## config.mk

```make
export PLATFORM = asap7
export DESIGN_NAME = rx_cmd_decoder
export DESIGN_NICKNAME = d
export VERILOG_FILES = /design/src/rtl/uart_sys_pkg.sv /design/src/rtl/rx_cmd_timer.sv /design/src/rtl/rx_cmd_decoder.sv
export SDC_FILE = /design/constraint.sdc
export NUM_CORES = 1
export LEC_CHECK = 0
export CAP_MARGIN = 15
export CELL_PAD_IN_SITES_DETAIL_PLACEMENT = 1
export CELL_PAD_IN_SITES_GLOBAL_PLACEMENT = 1
export CORE_MARGIN = 3
export CORE_UTILIZATION = 35
export CORNER = BC
export CTS_CLUSTER_DIAMETER = 40
export CTS_CLUSTER_SIZE = 20
export DETAILED_ROUTE_END_ITERATION = 8
export DONT_BUFFER_PORTS = 1
export PLACE_DENSITY = 0.67
export SLEW_MARGIN = 20
export SYNTH_ARGS = -nofsm -noshare
export SYNTH_HDL_FRONTEND = slang
export SYNTH_SLANG_ARGS = --single-unit
```

## constraint.sdc

```tcl
# times in ps, capacitances in fF
create_clock -name CLK -period 243 [get_ports CLK]
set_clock_uncertainty 15 [all_clocks]
set_input_delay 12.15 -clock CLK [delete_from_list [all_inputs] [get_ports CLK]]
set_output_delay 12.15 -clock CLK [all_outputs]
set_load 1 [all_outputs]
```

## src/rtl/uart_sys_pkg.sv

```systemverilog
// uart_sys_pkg: command codes and the one-hot state encoding shared by the UART command path.
package uart_sys_pkg;
  localparam logic [7:0] CMD_WR = 8'hAA;
  localparam logic [7:0] CMD_RD = 8'hBB;
  typedef enum logic [5:0] {
    IDLE    = 6'b000001,
    WR_ADDR = 6'b000010,
    WR_DATA = 6'b000100,
    RD_ADDR = 6'b001000,
    RD_WAIT = 6'b010000,
    TX_SEND = 6'b100000
  } state_t;
endpackage

```

## src/rtl/rx_cmd_timer.sv

```systemverilog
// rx_cmd_timer: counts idle cycles while a frame is being collected; expire fires on the cycle the count reaches TIMEOUT_CYC.
module rx_cmd_timer #(
  parameter int TIMEOUT_CYC = 1023
) (
  input  logic CLK,
  input  logic RST,
  input  logic active,
  input  logic rx_vld,
  output logic expire
);
  localparam int CW = $clog2(TIMEOUT_CYC + 1);
  logic [CW-1:0] cnt;
  assign expire = active && !rx_vld && cnt == CW'(TIMEOUT_CYC - 1);
  always_ff @(posedge CLK or negedge RST) begin
    if (!RST) cnt <= '0;
    else cnt <= (!active || rx_vld || expire) ? '0 : cnt + CW'(1);
  end
endmodule

```

## src/rtl/rx_cmd_decoder.sv

```systemverilog
// rx_cmd_decoder: decodes UART write (0xAA addr data) and read (0xBB addr) frames into register-file strobes and read-back TX.
// Define RX_CMD_TIMEOUT_EN to abort frames that stall for TIMEOUT_CYC cycles between bytes.
module rx_cmd_decoder
  import uart_sys_pkg::*;
#(
  parameter int ADDR_W      = 4,
  parameter int TIMEOUT_CYC = 1023
) (
  input  logic              CLK,
  input  logic              RST,
  input  logic [7:0]        RX_P_DATA,
  input  logic              RX_D_VLD,
  input  logic              PAR_ERR,
  input  logic              STP_ERR,
  output logic              WrEn,
  output logic              RdEn,
  output logic [ADDR_W-1:0] Address,
  output logic [7:0]        WrData,
  input  logic [7:0]        RdData,
  input  logic              RdData_VLD,
  output logic [7:0]        TX_P_DATA,
  output logic              TX_D_VLD,
  input  logic              TX_BUSY,
  output logic              FRAME_ERR
);
  state_t state;
  logic   rx_err;
  logic   tmo;
  assign rx_err = RX_D_VLD && (PAR_ERR || STP_ERR);
  if (TIMEOUT_CYC < 1) begin : g_bad_timeout
    $error("TIMEOUT_CYC must be at least 1");
  end
`ifdef RX_CMD_TIMEOUT_EN
  rx_cmd_timer #(.TIMEOUT_CYC(TIMEOUT_CYC)) u_timer (
    .CLK    (CLK),
    .RST    (RST),
    .active (state inside {WR_ADDR, WR_DATA, RD_ADDR}),
    .rx_vld (RX_D_VLD),
    .expire (tmo)
  );
`else
  assign tmo = 1'b0;
`endif
  always_ff @(posedge CLK or negedge RST) begin
    if (!RST) begin
      state     <= IDLE;
      WrEn      <= 1'b0;
      RdEn      <= 1'b0;
      FRAME_ERR <= 1'b0;
      Address   <= '0;
      WrData    <= '0;
      TX_P_DATA <= '0;
      TX_D_VLD  <= 1'b0;
    end else begin
      WrEn      <= 1'b0;
      RdEn      <= 1'b0;
      FRAME_ERR <= 1'b0;
      // a corrupted byte aborts any frame, but a pending TX reply is never dropped
      if ((rx_err && state != TX_SEND) || tmo) begin
        state     <= IDLE;
        FRAME_ERR <= 1'b1;
      end else begin
        case (state)
          IDLE: if (RX_D_VLD) begin
            state     <= RX_P_DATA == CMD_WR ? WR_ADDR : RX_P_DATA == CMD_RD ? RD_ADDR : IDLE;
            FRAME_ERR <= RX_P_DATA != CMD_WR && RX_P_DATA != CMD_RD;
          end
          WR_ADDR: if (RX_D_VLD) begin
            Address <= RX_P_DATA[ADDR_W-1:0];
            state   <= WR_DATA;
          end
          WR_DATA: if (RX_D_VLD) begin
            WrData <= RX_P_DATA;
            WrEn   <= 1'b1;
            state  <= IDLE;
          end
          RD_ADDR: if (RX_D_VLD) begin
            Address <= RX_P_DATA[ADDR_W-1:0];
            RdEn    <= 1'b1;
            state   <= RD_WAIT;
          end
          RD_WAIT: if (RdData_VLD) begin
            TX_P_DATA <= RdData;
            TX_D_VLD  <= 1'b1;
            state     <= TX_SEND;
          end
          TX_SEND: if (!TX_BUSY) begin
            TX_D_VLD <= 1'b0;
            state    <= IDLE;
          end
          default: state <= IDLE;
        endcase
      end
    end
  end
endmodule

```

## asap7_excerpts/config.mk

```make
# Excerpt of asap7/config.mk
# A value set with ?= is a default, which the design's own settings replace.
export DONT_USE_CELLS          = *x1p*_ASAP7* *xp*_ASAP7*
export DONT_USE_CELLS          += SDF* ICG*
export MIN_ROUTING_LAYER       ?= M2
export MIN_CLK_ROUTING_LAYER   ?= M4
export MAX_ROUTING_LAYER       ?= M7
```

## asap7_excerpts/tech.lef

```lef
# Excerpt of asap7/lef/asap7_tech_1x_201209.lef
LAYER M2
  TYPE ROUTING ;
  DIRECTION HORIZONTAL ;
  WIDTH 0.018 ;
  PITCH 0.045 0.036 ;
END M2
LAYER M3
  TYPE ROUTING ;
  DIRECTION VERTICAL ;
  PITCH 0.036 ;
  WIDTH 0.018 ;
END M3
LAYER M4
  TYPE ROUTING ;
  DIRECTION HORIZONTAL ;
  PITCH 0.048 ;
  WIDTH 0.024 ;
END M4
LAYER M5
  TYPE ROUTING ;
  DIRECTION VERTICAL ;
  PITCH 0.048 ;
  WIDTH 0.024 ;
END M5
LAYER M6
  TYPE ROUTING ;
  DIRECTION HORIZONTAL ;
  PITCH 0.064 ;
  WIDTH 0.032 ;
END M6
LAYER M7
  TYPE ROUTING ;
  DIRECTION VERTICAL ;
  PITCH 0.064 ;
  WIDTH 0.032 ;
  TYPE ROUTING ;
  DIRECTION VERTICAL ;
END M7
# Excerpt of asap7/lef/asap7sc7p5t_28_R_1x_220121a.lef
SITE asap7sc7p5t
  CLASS CORE ;
  SIZE 0.054 BY 0.270 ;
END asap7sc7p5t
```

## asap7_excerpts/setRC.tcl

```tcl
# Excerpt of asap7/setRC.tcl
# Resistance in kohm and capacitance in fF, per um of wire. Final timing uses extracted values instead.
set_layer_rc -layer M2 -resistance 4.62311E-02 -capacitance 1.84542E-01
set_layer_rc -layer M3 -resistance 3.63251E-02 -capacitance 1.53955E-01
set_layer_rc -layer M4 -resistance 2.03083E-02 -capacitance 1.89434E-01
set_layer_rc -layer M5 -resistance 1.93005E-02 -capacitance 1.71593E-01
set_layer_rc -layer M6 -resistance 1.18619E-02 -capacitance 1.76146E-01
set_layer_rc -layer M7 -resistance 1.25311E-02 -capacitance 1.47030E-01
set_wire_rc -signal -resistance 3.23151E-02 -capacitance 1.73323E-01
set_wire_rc -clock -resistance 5.13971E-02 -capacitance 1.44549E-01
```

## asap7_excerpts/cells.lib

```liberty
/* An excerpt, not the whole library; the values are those that the flow read. It holds, for a
   selection of cell families, the type with the most total area after synthesis (run 1). It also
   covers part of the worst setup path after layout (run 1). Some of that path's arcs have their
   delay table, in full. Where several tables fit an arc's edges, the slowest sets its delay; tables
   that set no delay on this path are left out. All files have the units and conditions of the
   first. Other cells, attributes and tables are omitted. */
/* asap7/lib/NLDM/asap7sc7p5t_AO_RVT_FF_nldm_211120.lib.gz */
library (asap7sc7p5t_AO_RVT_FF_nldm_211120) {
  delay_model : table_lookup;
  capacitive_load_unit (1,ff);
  leakage_power_unit : "1pW";
  time_unit : "1ps";
  voltage_unit : "1V";
  input_threshold_pct_fall : 50;
  input_threshold_pct_rise : 50;
  nom_temperature : 0;
  nom_voltage : 0.77;
  output_threshold_pct_fall : 50;
  output_threshold_pct_rise : 50;
  slew_lower_threshold_pct_fall : 10;
  slew_lower_threshold_pct_rise : 10;
  slew_upper_threshold_pct_fall : 90;
  slew_upper_threshold_pct_rise : 90;
  operating_conditions (PVT_0P77V_0C) {
    process : 1;
    temperature : 0;
    voltage : 0.77;
  }
  lu_table_template (delay_template_7x7_x1) {
    variable_1 : input_net_transition;
    variable_2 : total_output_net_capacitance;
  }
  cell (AO21x1_ASAP7_75t_R) {
    area : 0.08748;
    pin (Y) {
      direction : output;
      function : "(A1 * A2) + (B)";
      max_capacitance : 46.08;
      timing () {
        related_pin : "B";
        timing_sense : positive_unate;
        timing_type : combinational;
        when : "(!A1 * A2)";
        cell_rise (delay_template_7x7_x1) {
          index_1 ("5, 10, 20, 40, 80, 160, 320");
          index_2 ("0.72, 1.44, 2.88, 5.76, 11.52, 23.04, 46.08");
          values ( \
            "10.343, 12.4777, 16.3956, 24.0208, 39.1377, 69.298, 129.574", \
            "11.8318, 13.9384, 17.8686, 25.4949, 40.6422, 70.8095, 131.094", \
            "13.9533, 16.1035, 20.0729, 27.7224, 42.8609, 73.0289, 133.312", \
            "16.7949, 18.9545, 22.9151, 30.5959, 45.7958, 75.9679, 136.258", \
            "20.3276, 22.5761, 26.5879, 34.2678, 49.4493, 79.7124, 140.036", \
            "24.4726, 26.9243, 31.0385, 38.7229, 53.9251, 84.197, 144.622", \
            "28.6874, 31.5124, 35.9731, 43.7917, 58.9716, 89.3005, 149.705" \
          );
        }
      }
    }
    pin (A1) {
      direction : input;
      capacitance : 0.620008;
      rise_capacitance : 0.620008;
      fall_capacitance : 0.611597;
    }
    pin (A2) {
      direction : input;
      capacitance : 0.634173;
      rise_capacitance : 0.634173;
      fall_capacitance : 0.634001;
    }
    pin (B) {
      direction : input;
      capacitance : 0.634463;
      rise_capacitance : 0.626818;
      fall_capacitance : 0.634463;
    }
  }
}
/* asap7/lib/NLDM/asap7sc7p5t_INVBUF_RVT_FF_nldm_220122.lib.gz */
library (asap7sc7p5t_INVBUF_RVT_FF_nldm_211120) {
  cell (INVx1_ASAP7_75t_R) {
    area : 0.04374;
    leakage_power () {
      value : 32.6162;
    }
    pin (Y) {
      direction : output;
      function : "!A";
      max_capacitance : 46.08;
    }
    pin (A) {
      direction : input;
      capacitance : 0.683716;
      rise_capacitance : 0.683678;
      fall_capacitance : 0.683716;
    }
  }
}
/* asap7/lib/NLDM/asap7sc7p5t_SIMPLE_RVT_FF_nldm_211120.lib.gz */
library (asap7sc7p5t_SIMPLE_RVT_FF_nldm_250407) {
  lu_table_template (delay_template_7x7) {
    variable_1 : input_net_transition;
    variable_2 : total_output_net_capacitance;
  }
  cell (AND3x1_ASAP7_75t_R) {
    area : 0.08748;
    pin (Y) {
      direction : output;
      function : "(A * B * C)";
      max_capacitance : 46.08;
      timing () {
        related_pin : "C";
        timing_sense : positive_unate;
        timing_type : combinational;
        cell_rise (delay_template_7x7) {
          index_1 ("5, 10, 20, 40, 80, 160, 320");
          index_2 ("0.72, 1.44, 2.88, 5.76, 11.52, 23.04, 46.08");
          values ( \
            "17.1344, 19.7394, 24.1915, 32.1907, 47.435, 77.6336, 137.918", \
            "17.804, 20.4043, 24.8589, 32.8505, 48.1122, 78.3154, 138.603", \
            "19.0026, 21.6116, 26.0782, 34.0846, 49.3432, 79.5548, 139.834", \
            "20.7297, 23.4116, 27.9541, 36.0842, 51.4143, 81.6178, 141.896", \
            "23.4045, 26.1564, 30.7353, 38.9204, 54.353, 84.6764, 144.965", \
            "27.0181, 29.9648, 34.7576, 43.1155, 58.604, 88.9535, 149.403", \
            "31.4445, 34.7351, 39.9432, 48.6956, 64.5387, 95.1238, 155.654" \
          );
        }
      }
    }
    pin (A) {
      direction : input;
      capacitance : 0.653322;
      rise_capacitance : 0.652422;
      fall_capacitance : 0.653322;
    }
    pin (B) {
      direction : input;
      capacitance : 0.612447;
      rise_capacitance : 0.612447;
      fall_capacitance : 0.601276;
    }
    pin (C) {
      direction : input;
      capacitance : 0.645417;
      rise_capacitance : 0.645417;
      fall_capacitance : 0.633478;
    }
  }
  cell (NOR2x1_ASAP7_75t_R) {
    area : 0.08748;
    cell_leakage_power : 45.8729;
    leakage_power () {
      value : 45.8729;
    }
    pin (Y) {
      direction : output;
      function : "(!A * !B)";
      max_capacitance : 46.08;
    }
    pin (A) {
      direction : input;
      capacitance : 1.08944;
      rise_capacitance : 1.05275;
      fall_capacitance : 1.08944;
    }
    pin (B) {
      direction : input;
      capacitance : 1.10419;
      rise_capacitance : 1.10419;
      fall_capacitance : 1.10223;
    }
  }
}
/* asap7/lib/NLDM/asap7sc7p5t_SEQ_RVT_FF_nldm_220123.lib */
library (asap7sc7p5t_SEQ_RVT_FF_nldm_220123) {
  cell (DFFASRHQNx1_ASAP7_75t_R) {
    area : 0.37908;
    leakage_power () {
      value : 190.671;
    }
    pin (QN) {
      direction : output;
      function : "IQN";
      max_capacitance : 46.08;
    }
    pin (CLK) {
      direction : input;
      capacitance : 0.503152;
      rise_capacitance : 0.503152;
      fall_capacitance : 0.502958;
    }
    pin (D) {
      direction : input;
      capacitance : 0.623429;
      rise_capacitance : 0.623429;
      fall_capacitance : 0.620511;
    }
    pin (RESETN) {
      direction : input;
      capacitance : 0.802909;
      rise_capacitance : 0.802909;
      fall_capacitance : 0.800303;
    }
    pin (SETN) {
      direction : input;
      capacitance : 1.16446;
      rise_capacitance : 1.16211;
      fall_capacitance : 1.16446;
    }
    ff (IQN,IQNN) {
      clear : "!SETN";
      clocked_on : "CLK";
      next_state : "!D";
      preset : "!RESETN";
    }
  }
}
```

# After elaboration in Yosys (flattened, before gate mapping)

Cells that the tools add are included.

Equality and inequality tests: 19
Bitwise logic cells: 1
Reductions and logical operators: 11
Multiplexer cells: 21

Operator list:

| operator             | count |
|---|---|
| $mux W6              | 7 |
| $pmux W6 S6          | 1 |
| $ne A3 B3 Y1 const B | 6 |
| $eq A8 B8 Y1 const B | 2 |
| $ne A8 B8 Y1 const B | 2 |
| $mux W1              | 10 |
| $reduce_and A3 Y1    | 3 |
| $mux W4              | 2 |
| $eq A6 B1 Y1 const B | 1 |
| $eq A6 B2 Y1 const B | 1 |
| $eq A6 B3 Y1 const B | 1 |
| $eq A6 B4 Y1 const B | 1 |
| $eq A6 B5 Y1 const B | 1 |
| $eq A6 B6 Y1 const B | 1 |
| $ne A6 B6 Y1 const B | 1 |
| $reduce_and A6 Y1    | 1 |
| $ne A2 B2 Y1 const B | 2 |
| $reduce_and A4 Y1    | 1 |
| $logic_and A1 B1 Y1  | 3 |
| $pmux W1 S2          | 1 |
| $reduce_bool A2 Y1   | 1 |
| $reduce_or A2 Y1     | 1 |
| $logic_or A1 B1 Y1   | 1 |
| $not A1 Y1           | 1 |

Register bits after elaboration: 30
Input port bits: 23

# Logic depth before layout (Yosys ltp)

Gate-level depths: netlist (run 1).

Depth in word-level cells: 6
Mapped depth: 7
Depth with buffers taken out: 5

# Least setup slack after synthesis (run 1)

OpenSTA, ideal clock, no wires.

Kind: flip-flop to flip-flop
Start: register state[2]
End: register WrData[0]
Data arrival time: 190.5 ps
Data required time: 213.4 ps
Path slack: 22.8 ps
Path buffers: 1
Cell stages (with the launch flop): 6
Path through: DFFASRHQNx1 -> AND4x2 -> AO31x2 -> AND5x2 -> BUFx12f -> OA21x2

Longest elaborated chain between the ends: 4

RTL lines:

| element                       | line                 | source |
|---|---|---|
| start: declaration            | rx_cmd_decoder.sv:26 | `state_t state;` |
| start signal: assignment      | rx_cmd_decoder.sv:65 | `state <= RX_P_DATA == CMD_WR ? WR_ADDR : RX_P_DATA == CMD_RD ? RD_ADDR : IDLE;` |
| $ne A6 B6 Y1                  | rx_cmd_decoder.sv:59 | `if ((rx_err && state != TX_SEND) \|\| tmo) begin` |
| $logic_and A1 B1 Y1           | rx_cmd_decoder.sv:59 |  |
| $not A1 Y1 (no line)          | -                    |  |
| $reduce_and A3 Y1 (no line) * | -                    |  |
| end signal: assignment        | rx_cmd_decoder.sv:51 | `WrData <= '0;` |
| end signal: assignment        | rx_cmd_decoder.sv:73 | `WrData <= RX_P_DATA;` |
| end: declaration              | rx_cmd_decoder.sv:18 | `output logic [7:0] WrData,` |

Mark *: on every way between the ends. The rest lies on a longest branch, timed or not.
A chain may end at the register's enable or synchronous reset.

# Worst setup path after layout (run 1)

Start: register state[4]
End: register state[3]

Longest elaborated chain between the ends: 4

RTL lines:

| element                     | line |
|---|---|
| $ne A6 B6 Y1                | rx_cmd_decoder.sv:59 |
| $logic_and A1 B1 Y1         | rx_cmd_decoder.sv:59 |
| $ne A3 B3 Y1 (no line)      | - |
| $reduce_and A6 Y1 (no line) | - |

Several ways; a longest one is shown, not always the timed one.

# The excerpt's cells in the synthesized netlist (run 1)

Instances and area:

| cell type                     | count | area of all instances (um2) |
|---|---|---|
| DFFASRHQNx1                   | 30    | 11.372 |
| NOR2x1                        | 20    | 1.750 |
| INVx1                         | 35    | 1.531 |
| AO21x1                        | 17    | 1.487 |
| AND3x1                        | 4     | 0.350 |
| types not in the excerpt (23) | 52    | 6.226 |
| total                         | 158   | 22.716 |

# Worst setup path after layout (run 1), arc by arc

With extracted wires. A load is pins plus wire; the timer also models wire resistance, so a delay can differ from the table's value at that load.

Kind: flip-flop to flip-flop
Launch clock arrival: 36.4 ps

Arc by arc:

| cell type   | timing arc | transitions  | input wire delay (ps) | slew at the input (ps) | output load (fF) | cell delay (ps) | arrival at the output (ps) |
|---|---|---|---|---|---|---|---|
| DFFASRHQNx1 | CLK to QN  | rise to rise | 0.0                   | 21.5                   | 5.90             | 60.3            | 96.6 |
| AND4x2      | C to Y     | rise to rise | 1.4                   | 46.3                   | 0.84             | 30.0            | 128.1 |
| AND3x1      | C to Y     | rise to rise | 0.1                   | 10.3                   | 2.24             | 22.9            | 151.0 |
| AND5x1      | D to Y     | rise to rise | 0.1                   | 18.1                   | 2.28             | 35.0            | 186.1 |
| AND5x1      | E to Y     | rise to rise | 0.4                   | 21.2                   | 0.64             | 30.9            | 217.4 |
| BUFx2       | A to Y     | rise to rise | 0.0                   | 12.0                   | 0.68             | 13.7            | 231.1 |
| AO21x1      | B to Y     | rise to rise | 0.0                   | 5.5                    | 0.83             | 10.8            | 242.0 |

Data arrival time: 242.0 ps
Data required time: 250.3 ps
Path slack: 8.3 ps

==> flow_summary.toml, run 1 <==
[floorplanning]
i_o_pin_total = 47
starting_density_of_the_core_pct = 37.6
placement_rows = 28
dieArea_um2 = 198
core_region_area_um2 = 60.4
die_w_um = 14.1
die_y_um = 14.1

[pwr]
power.density_cell_area_mw_per_mm2 = 18000
p_total_uw = 594
vdd_ir_drop_max_mv = 4.00
p_leak_uw = 0.0176

[global_routing]
grt_use_total_pct = 4.02
grt_max_degree = 30
overflow = 0
via_count_of_the_first_global_routing_pass = 1999
wire_length_of_the_first_global_routing_pass_um = 1000

[logic_synthesis]
async_set_reset_flop_share_out_of_synthesis_pct = 100
yosys.cell_types.count = 28
synth_largest_area_cell = "DFFASRHQNx1_ASAP7_75t_R"
postSynthCellCount = 158
synth_flop_cell = "DFFASRHQNx1_ASAP7_75t_R"
avgSynthCellArea_um2 = 0.144
synth_seq_cells = 30
yosys_warnings = 1
synth.yosys.seq_area_share_pct = 50.1
mappedNetlistArea_um2 = 22.7
ys_top_cells_by_area = "DFFASRHQNx1_ASAP7_75t_R (50%), NOR2x1_ASAP7_75t_R (7.7%), INVx1_ASAP7_75t_R (6.7%)"
netlist.area_leader.share_pct = 50.1

[drt]
drt_iter0_markers = 49
m2Wirelength_um = 220
m4RoutedLength_um = 70
post_drt_wl_per_cell_um = 1.89
post_drt_via_cell_ratio = 5.53
routed_wirelength_um = 647
drt_pass_1_iters = 4
vias = 1898
drc_markers = 0
routed-wl-m3_um = 305
drtAntennaViolNets = 0

[cts]
cts_setup_buffers = 0
worst_skew_pair.late_latency_ps = 36
clockBufferDepth = 2
cts_inserted_buffers = 5
clockRootBuffer = "BUFx2_ASAP7_75t_R"
cts_tree = "done"
clk_pin_slew_worst_paths_ps = 21
cts_htree_levels = 2
clkSinkCount = 30

[worst_hold_path]
min-delay-path-class = "in2reg"

[placed_design]
place_worst_setup_slack_ps = 25.4
port_buffers = 0
gp_congestion = 0.518
detailed_place_hpwl_um = 458
dpl-instance-area_um2 = 25.4

[worst_setup_path]
critical_path.startpoint_type = "flip-flop"
critical_path_arrival_ps = 242
slowest_delay_ps = 60
crit_path_cell_trace = "AND4x2 -> AND3x1 -> AND5x1 -> AND5x1 -> BUFx2 -> AO21x1"
critPathRequiredTime_ps = 250
crit_top_cell = "AND5x1_ASAP7_75t_R"
critical-path-top-delay-family = "simple AND/OR/NAND/NOR gates"
slowest_stage = "DFFASRHQNx1_ASAP7_75t_R"
timing.critical_path.to_type = "flip-flop"
setup.worst_path.class = "reg2reg"
critical_path.n_buffers_inverters = 1
timing.critical_path.fanout_max = 6

[timing]
worst_slew_margin_rel_pct = 68.8
timing_max_transition_violations_final = 0
maxClockFrequency_ghz = 4.26
finalCriticalPeriod_ps = 235
hold_viol_final = 0
worstMarginPinSlew_ps = 99.9
setup_viol = 0
fin_ws_ps = 8.29
finalCritPeriodShare_pct = 96.6
unrepaired_setup_endpoints_after_global_routing = "no"
setup_tns_ps = 0

[cells_and_area]
antenna_cells_inserted = 0
finish.instance_area_um2 = 33.0
ff_latch_area_um2 = 11.4
multi_input_gate_area_um2 = 9.11
fraction_of_layout_instances_using_a_drive_strength_above_1_pct = 45.3
syn_to_final_growth_pct = 45.3
fill_cells = 462
final_net_count = 310

[run]
number_of_max_cap_violations = 0

[outcome]
run_status = "finished, final reports clean"
layout make-up:
cell class / count / share of cell area, %
flip-flops and latches: 30 / 34.5
tie cells: 30 / 3.98
clock buffers: 7 / 2.52
repair buffers: 98 / 21.9
inverters: 35 / 4.64
multi-input cells: 87 / 27.6
well taps: 56 / 4.95
per-layer routing:
metal / share of wire, % / up-vias / GRT usage [%]
M1: - / 736 / -
M2: 34 / 1014 / 7.44
M3: 47 / 100 / 8.05
M4: 11 / 46 / 1.96
M5: 7.7 / 2 / 2.20
M6: 0 / 0 / 0
M7: 0 / - / 0
cell usage in the layout (no fill, tap or decap), drive strengths merged:
master	netlist	layout
DFFASRHQN	30	30
AND4	8	8
TIEHI	1	30
OAI21	4	4
OA31	1	1
INV	35	35
NOR2	20	20
AO31	2	2
OR5	1	1
AO21	23	23
NAND2	8	8
AND3	4	4
OR4	2	2
AND5	4	4
OR2	1	1
AND2	2	2
BUF	5	105
OA21	4	4
XNOR2	1	1
NOR3	1	1
XOR2	1	1
synthesized netlist by cell type, types with 2 or more instances:
cell type / instances
INVx1_ASAP7_75t_R: 35
DFFASRHQNx1_ASAP7_75t_R: 30
NOR2x1_ASAP7_75t_R: 20
AO21x1_ASAP7_75t_R: 17
NAND2x1_ASAP7_75t_R: 7
AO21x2_ASAP7_75t_R: 6
AND4x2_ASAP7_75t_R: 5
AND3x1_ASAP7_75t_R: 4
OA21x2_ASAP7_75t_R: 4
OAI21x1_ASAP7_75t_R: 4
AND4x1_ASAP7_75t_R: 3
AND5x1_ASAP7_75t_R: 3
AND2x2_ASAP7_75t_R: 2
AO31x2_ASAP7_75t_R: 2
BUFx3_ASAP7_75t_R: 2
OR4x1_ASAP7_75t_R: 2
power by group:
| group | internal, uW | total, uW | leakage [uW] | switching (uW) |
|---|---|---|---|---|
| registers | 206 | 229 | 0.00358 | 22.3 |
| logic | 114 | 219 | 0.0133 | 105 |
| clock network | 82.9 | 146 | 0.000674 | 62.7 |
| total | 403 | 594 | 0.0176 | 190 |
worst paths after layout:
check,depth (start not counted),start,slack (ps),endpoint
setup / recovery,6,state[4]$_DFFE_PN0P_,8,state[3]$_DFFE_PN0P_
hold / removal,4,RX_D_VLD,5,FRAME_ERR$_DFF_PN0_
setup reg to reg,6,state[4]$_DFFE_PN0P_,8,state[3]$_DFFE_PN0P_
hold reg to reg,2,WrData[0]$_DFFE_PN0P_,38,WrData[0]$_DFFE_PN0P_
max in group asynchronous,6,RST,156,Address[2]$_DFFE_PN0P_
min in group asynchronous,6,RST,7,state[0]$_DFFE_PN1P_
cell families (layout without fill, tap and decap cells):
family                    after synthesis  in the layout  synth area share, %
xor gates and xnor gates                2              2                 1.41
AOI/OAI and AO/OA                      34             34                 16.1
DFF                                    30             30                 50.1
other                                   1             30                0.193
buffers and inverters                  40            140                 9.63
and+or+nand+nor                        51             51                 22.6
state kept, by name, indices dropped and copies added, names as in the netlist:
| name | flops |
|---|---|
| Address | 4 |
| FRAME_ERR | 1 |
| RdEn | 1 |
| TX_D_VLD | 1 |
| TX_P_DATA | 8 |
| WrData | 8 |
| WrEn | 1 |
| state | 6 |
what timing repair did:
item	CTS	global route
gates resized for setup	0	0
hold buffers	92	1
endpoints found under the hold margin	60	1
stage by stage:
step                hold WS (ps)  cells  utilization (%)
CTS                        0.269    342             54.5
finish                      4.83    343             54.6
global route                3.32    343             54.6
floorplan                  -28.6    187                -
detailed placement         -18.2    243             42.0
global placement           -16.3    243             42.0
tightest hold or removal path, delay by kind of cell:
family	cells	cell delay, ps
AND/OR/NAND/NOR	1	17
buffers and inverters	3	40
(Power assumes the default switching activity.)
==> inputs of run 2 (changes only) <==
Settings changed: GPL_TIMING_DRIVEN from default to 0.
==> flow_summary.toml, run 2 (same netlist as run 1, synthesis figures left out) <==
[timing]
timing.hold.ws_ps = 5.05
finalCritPeriodShare_pct = 98.3
worstMarginPinSlew_ps = 94.2
hold_viol_final = 0
unrepaired_setup_endpoints_after_global_routing = "no"
maxClockFrequency_ghz = 4.19
timing_max_transition_violations_final = 0
finalCriticalPeriod_ps = 239
setup_viol = 0
setup_tns_ps = 0
worst_slew_margin_rel_pct = 70.6

[cells_and_area]
syn_to_final_growth_pct = 45.6
multi_input_gate_area_um2 = 9.11
layout.cells.most_common = "BUFx2_ASAP7_75t_R"
final_net_count = 307
fraction_of_layout_instances_using_a_drive_strength_above_1_pct = 44.9
antenna_cells_inserted = 0
ff_latch_area_um2 = 11.4
most-common-layout-cells = "BUFx2_ASAP7_75t_R (96), INVx1_ASAP7_75t_R (35), DFFASRHQNx1_ASAP7_75t_R (30), TIEHIx1_ASAP7_75t_R (30), NOR2x1_ASAP7_75t_R (20)"
reg.largest.list = "TX_P_DATA: 8 flops, WrData: 8 flops, state: 6 flops"
fill_cells = 454

[drt]
post_drt_wl_per_cell_um = 1.99
drt_pass_1_iters = 4
m4RoutedLength_um = 60
drt_iter0_markers = 42
drc_markers = 0
drtAntennaViolNets = 0
routed_wirelength_um = 680
vias = 1887
post_drt_via_cell_ratio = 5.53
m2Wirelength_um = 230
routed-wl-m3_um = 336

[worst_setup_path]
critical-path-top-delay-family = "simple AND/OR/NAND/NOR gates"
setup.worst_path.class = "reg2reg"
crit_path_cell_trace = "AND4x2 -> AO31x2 -> AND5x2 -> BUFx12f -> AO21x2"
critPathRequiredTime_ps = 252
critical_path.startpoint_type = "flip-flop"
critical_path.n_buffers_inverters = 1
critical_path_arrival_ps = 248
r2r_slack_ps = 4
slowest_delay_ps = 60
timing.critical_path.to_type = "flip-flop"
timing.critical_path.fanout_max = 10
slowest_stage = "DFFASRHQNx1_ASAP7_75t_R"

[cts]
clk_pin_slew_worst_paths_ps = 22
worst_skew_pair.late_latency_ps = 37
clockRootBuffer = "BUFx2_ASAP7_75t_R"
cts_inserted_buffers = 5
clockBufferDepth = 2
cts_htree_levels = 2
clkSinkCount = 30
cts_setup_buffers = 0
cts_tree = "done"

[run]
number_of_max_cap_violations = 0

[floorplanning]
i_o_pin_total = 47
die_y_um = 14.1
dieArea_um2 = 198
placement_rows = 28
starting_density_of_the_core_pct = 37.6
core_region_area_um2 = 60.4
die_w_um = 14.1

[global_routing]
grt_use_total_pct = 4.22
via_count_of_the_first_global_routing_pass = 1984
grt_max_degree = 30
overflow = 0
wire_length_of_the_first_global_routing_pass_um = 1030

[placed_design]
gp_congestion = 0.512
port_buffers = 0
detailed_place_hpwl_um = 451

[pwr]
vdd_ir_drop_max_mv = 3.25
p_leak_uw = 0.0173
power.density_cell_area_mw_per_mm2 = 17500

[worst_hold_path]
min-delay-path-class = "in2reg"

[outcome]
run_status = "finished, final reports clean"
==> run 2: changes by cell type in the layout (fill, tap and decap cells not counted), sizes merged <==
cell  previous run  this run
BUF            105       103
==> run 2: tightest hold or removal path, delay by kind of cell <==
kind                   cells  cell delay [ps]
buffers and inverters      3               40
AND/OR/NAND/NOR            1               18
==> run 2: final cells by class <==
cell class | count | area share (%)
clock buffers | 8 | 2.69
repair buffers | 90 | 19.8
multi-input cells | 87 | 27.6
tie cells | 30 | 3.97
well taps | 56 | 4.94
plain buffers | 5 | 1.98
inverters | 35 | 4.63
flip-flops and latches | 30 | 34.4
==> run 2: per-stage QoR <==
step	instances	total power [uW]	area (um^2)	setup WS (ps)	util, %
2_1_floorplan	187	378	24.0	22.8	-
3_3_place_gp	243	396	25.6	13.2	42.4
3_5_place_dp	243	399	25.6	11.7	42.4
6_report	341	580	33.1	4.06	54.7
4_1_cts	340	583	33.0	7.35	54.6
5_1_grt	341	601	33.1	0.703	54.7
==> run 2: per-layer routing <==
layer,vias up,global-route usage [%],share of wire [%]
M1,731,-,-
M2,1012,7.47,34
M3,98,8.91,49
M4,46,2.00,8.8
M5,0,2.20,7.6
M6,0,0,0
M7,-,0,0
==> run 2: final timing paths <==
path | from | end | cells past startpoint
setup reg to reg | state[2]$_DFFE_PN0P_ | WrData[2]$_DFFE_PN0P_ | 5
hold / removal | RX_D_VLD | FRAME_ERR$_DFF_PN0_ | 4
setup / recovery | state[2]$_DFFE_PN0P_ | WrData[2]$_DFFE_PN0P_ | 5
hold reg to reg | WrData[0]$_DFFE_PN0P_ | WrData[0]$_DFFE_PN0P_ | 2
min in group asynchronous | RST | state[0]$_DFFE_PN1P_ | 6
max in group asynchronous | RST | WrData[0]$_DFFE_PN0P_ | 6
==> run 2: power breakdown <==
group | switching (uW) | internal, uW | total (uW) | leakage (uW)
combinational | 95.6 | 101 | 197 | 0.0131
sequential | 27.9 | 206 | 234 | 0.00358
clock | 66.2 | 82.8 | 149 | 0.000674
==> run 2: repair_timing <==
item	in CTS	in global routing
resized for setup	0	0
hold buffers	89	1
hold endpoints to repair	60	1
setup endpoints to repair	0	0
==> inputs of run 3 (changes only) <==
Settings changed: CORE_ASPECT_RATIO from default to 0.75.
==> flow_summary.toml, run 3 (same netlist as run 1, synthesis figures left out) <==
[outcome]
run_status = "finished, final reports clean"

[cts]
clkSinkCount = 30
worst_skew_pair.late_latency_ps = 37
clockBufferDepth = 2
postCtsResizedCells = 0
cts_tree = "done"
cts_inserted_buffers = 5
clockRootBuffer = "BUFx2_ASAP7_75t_R"
cts_htree_levels = 2
clk_pin_slew_worst_paths_ps = 23

[drt]
routed-wl-m3_um = 313
drt_iter0_markers = 21
post_drt_wl_per_cell_um = 1.94
drtAntennaViolNets = 0
m4RoutedLength_um = 50
vias = 1901
m2Wirelength_um = 229
post_drt_via_cell_ratio = 5.69
routed_wirelength_um = 648
drt_pass_1_iters = 4
drc_markers = 0

[placed_design]
dpl-instance-area_um2 = 25.4
port_buffers = 0
detailed_place_hpwl_um = 453
place_worst_setup_slack_ps = 10.1
gp_congestion = 0.536

[global_routing]
grt_max_degree = 30
wire_length_of_the_first_global_routing_pass_um = 980
grt_use_total_pct = 3.97
overflow = 0
via_count_of_the_first_global_routing_pass = 1972

[pwr]
switchingPower_uw = 192
power_frac_seq_pct = 42.2
power.density_cell_area_mw_per_mm2 = 16900
clock_power_share_pct = 21.7
switching_share_pct = 34.7
combinationalPowerShare_pct = 36.1
p_leak_uw = 0.0178
vdd_ir_drop_max_mv = 3.73
internal_power_uw = 361

[timing]
finalCritPeriodShare_pct = 97.0
timing.hold.ws_ps = 3.64
hold_viol_final = 0
worstMarginPinSlew_ps = 101
maxClockFrequency_ghz = 4.24
fin_ws_ps = 7.26
worst_slew_margin_rel_pct = 68.6
finalCriticalPeriod_ps = 236
unrepaired_setup_endpoints_after_global_routing = "no"
setup_viol = 0
timing_max_transition_violations_final = 0
setup_tns_ps = 0

[cells_and_area]
syn_to_final_growth_pct = 44.1
post-route-util_pct = 54.7
multi_input_gate_area_um2 = 9.11
most-common-layout-cells = "BUFx2_ASAP7_75t_R (95), INVx1_ASAP7_75t_R (35), DFFASRHQNx1_ASAP7_75t_R (30), TIEHIx1_ASAP7_75t_R (30), NOR2x1_ASAP7_75t_R (20)"
fill_cells = 446
reg.largest.list = "TX_P_DATA: 8 flops, WrData: 8 flops, state: 6 flops"
layout.cells.most_common = "BUFx2_ASAP7_75t_R"
finish.instance_area_um2 = 32.7
fraction_of_layout_instances_using_a_drive_strength_above_1_pct = 45.1
final_net_count = 308
ff_latch_area_um2 = 11.4
antenna_cells_inserted = 0

[floorplanning]
starting_density_of_the_core_pct = 38.0
core_region_area_um2 = 59.8
dieArea_um2 = 199
i_o_pin_total = 47
placement_rows = 24
die_y_um = 13.0
die_w_um = 15.3

[worst_setup_path]
critical_path.startpoint_type = "flip-flop"
crit_end = "WrData[3]$_DFFE_PN0P_"
worst_r2r_endpoint = "WrData[3]$_DFFE_PN0P_"
worst_r2r_startpoint = "state[3]$_DFFE_PN0P_"
r2r_slack_ps = 7
timing.critical_path.to_type = "flip-flop"
cp-startpoint = "state[3]$_DFFE_PN0P_"
critical_path_arrival_ps = 246
setup.worst_path.class = "reg2reg"
worst-r2r-cell-count = 6
timing.critical_path.fanout_max = 10
critPathRequiredTime_ps = 253

[worst_hold_path]
min-delay-path-class = "in2reg"

[run]
number_of_max_cap_violations = 0
## run 3: changes by cell type in the layout (fill, tap and decap cells not counted), sizes merged
cell,previous run,this run
INV,35,37
BUF,103,102
## run 3: per-stage QoR
step	instances	power, uW
5_1_grt	334	573
6_report	334	553
4_1_cts	332	550
3_5_place_dp	235	398
2_1_floorplan	187	378
3_3_place_gp	235	396
## run 3: area by class of cell
cell class	instances	share of cell area (%)
clock inverter	2	0.445
sequential	30	34.7
tie	30	4.01
multi-input combinational	87	27.8
timing repair buffer	92	20.6
clock buffer	6	1.65
buffer	4	1.74
tap	48	4.28
inverter	35	4.68
## run 3: critical path, stage by stage (launching register included)
cell and delay, ps:
DFFASRHQNx1_ASAP7_75t_R 45, BUFx6f_ASAP7_75t_R 17, AND4x2_ASAP7_75t_R 31, AO31x2_ASAP7_75t_R 26, AND5x2_ASAP7_75t_R 47, BUFx12f_ASAP7_75t_R 20, AO21x2_ASAP7_75t_R 16
## run 3: power groups by stage
stage / Combinational, uW / Clock [uW] / Sequential [uW]
5_1_grt: 212 / 126 / 235
3_3_place_gp: 157 / 0 / 238
3_5_place_dp: 159 / 0 / 239
4_1_cts: 194 / 121 / 234
6_report: 200 / 120 / 233
2_1_floorplan: 142 / 0 / 236
## run 3: worst min path at each step
stage	slack, ps	endpoint	cells after the start	from
after floorplan	-29	state[0]$_DFFE_PN1P_	0	RST
after global placement	-19	TX_P_DATA[0]$_DFFE_PN0P_	0	RST
after detailed placement	-18	TX_P_DATA[3]$_DFFE_PN0P_	0	RST
after CTS	2	FRAME_ERR$_DFF_PN0_	4	RX_D_VLD
after global routing	3	FRAME_ERR$_DFF_PN0_	4	RX_D_VLD
final	4	FRAME_ERR$_DFF_PN0_	4	RX_D_VLD
## run 3: per-layer routing
layer	global-route usage (%)	share of wire, %	vias to the layer above
M6	0	0	0
M1	-	-	733
M2	7.47	35	1029
M3	8.06	48	94
M5	2.07	8.3	0
M7	0	0	-
M4	1.76	7.7	45
## run 3: what timing repair did
action | 4_1_cts | 5_1_grt
endpoints found under the setup margin | 0 | 16
setup buffers | 0 | 3
hold buffers | 89 | 0
endpoints found under the hold margin | 60 | 0
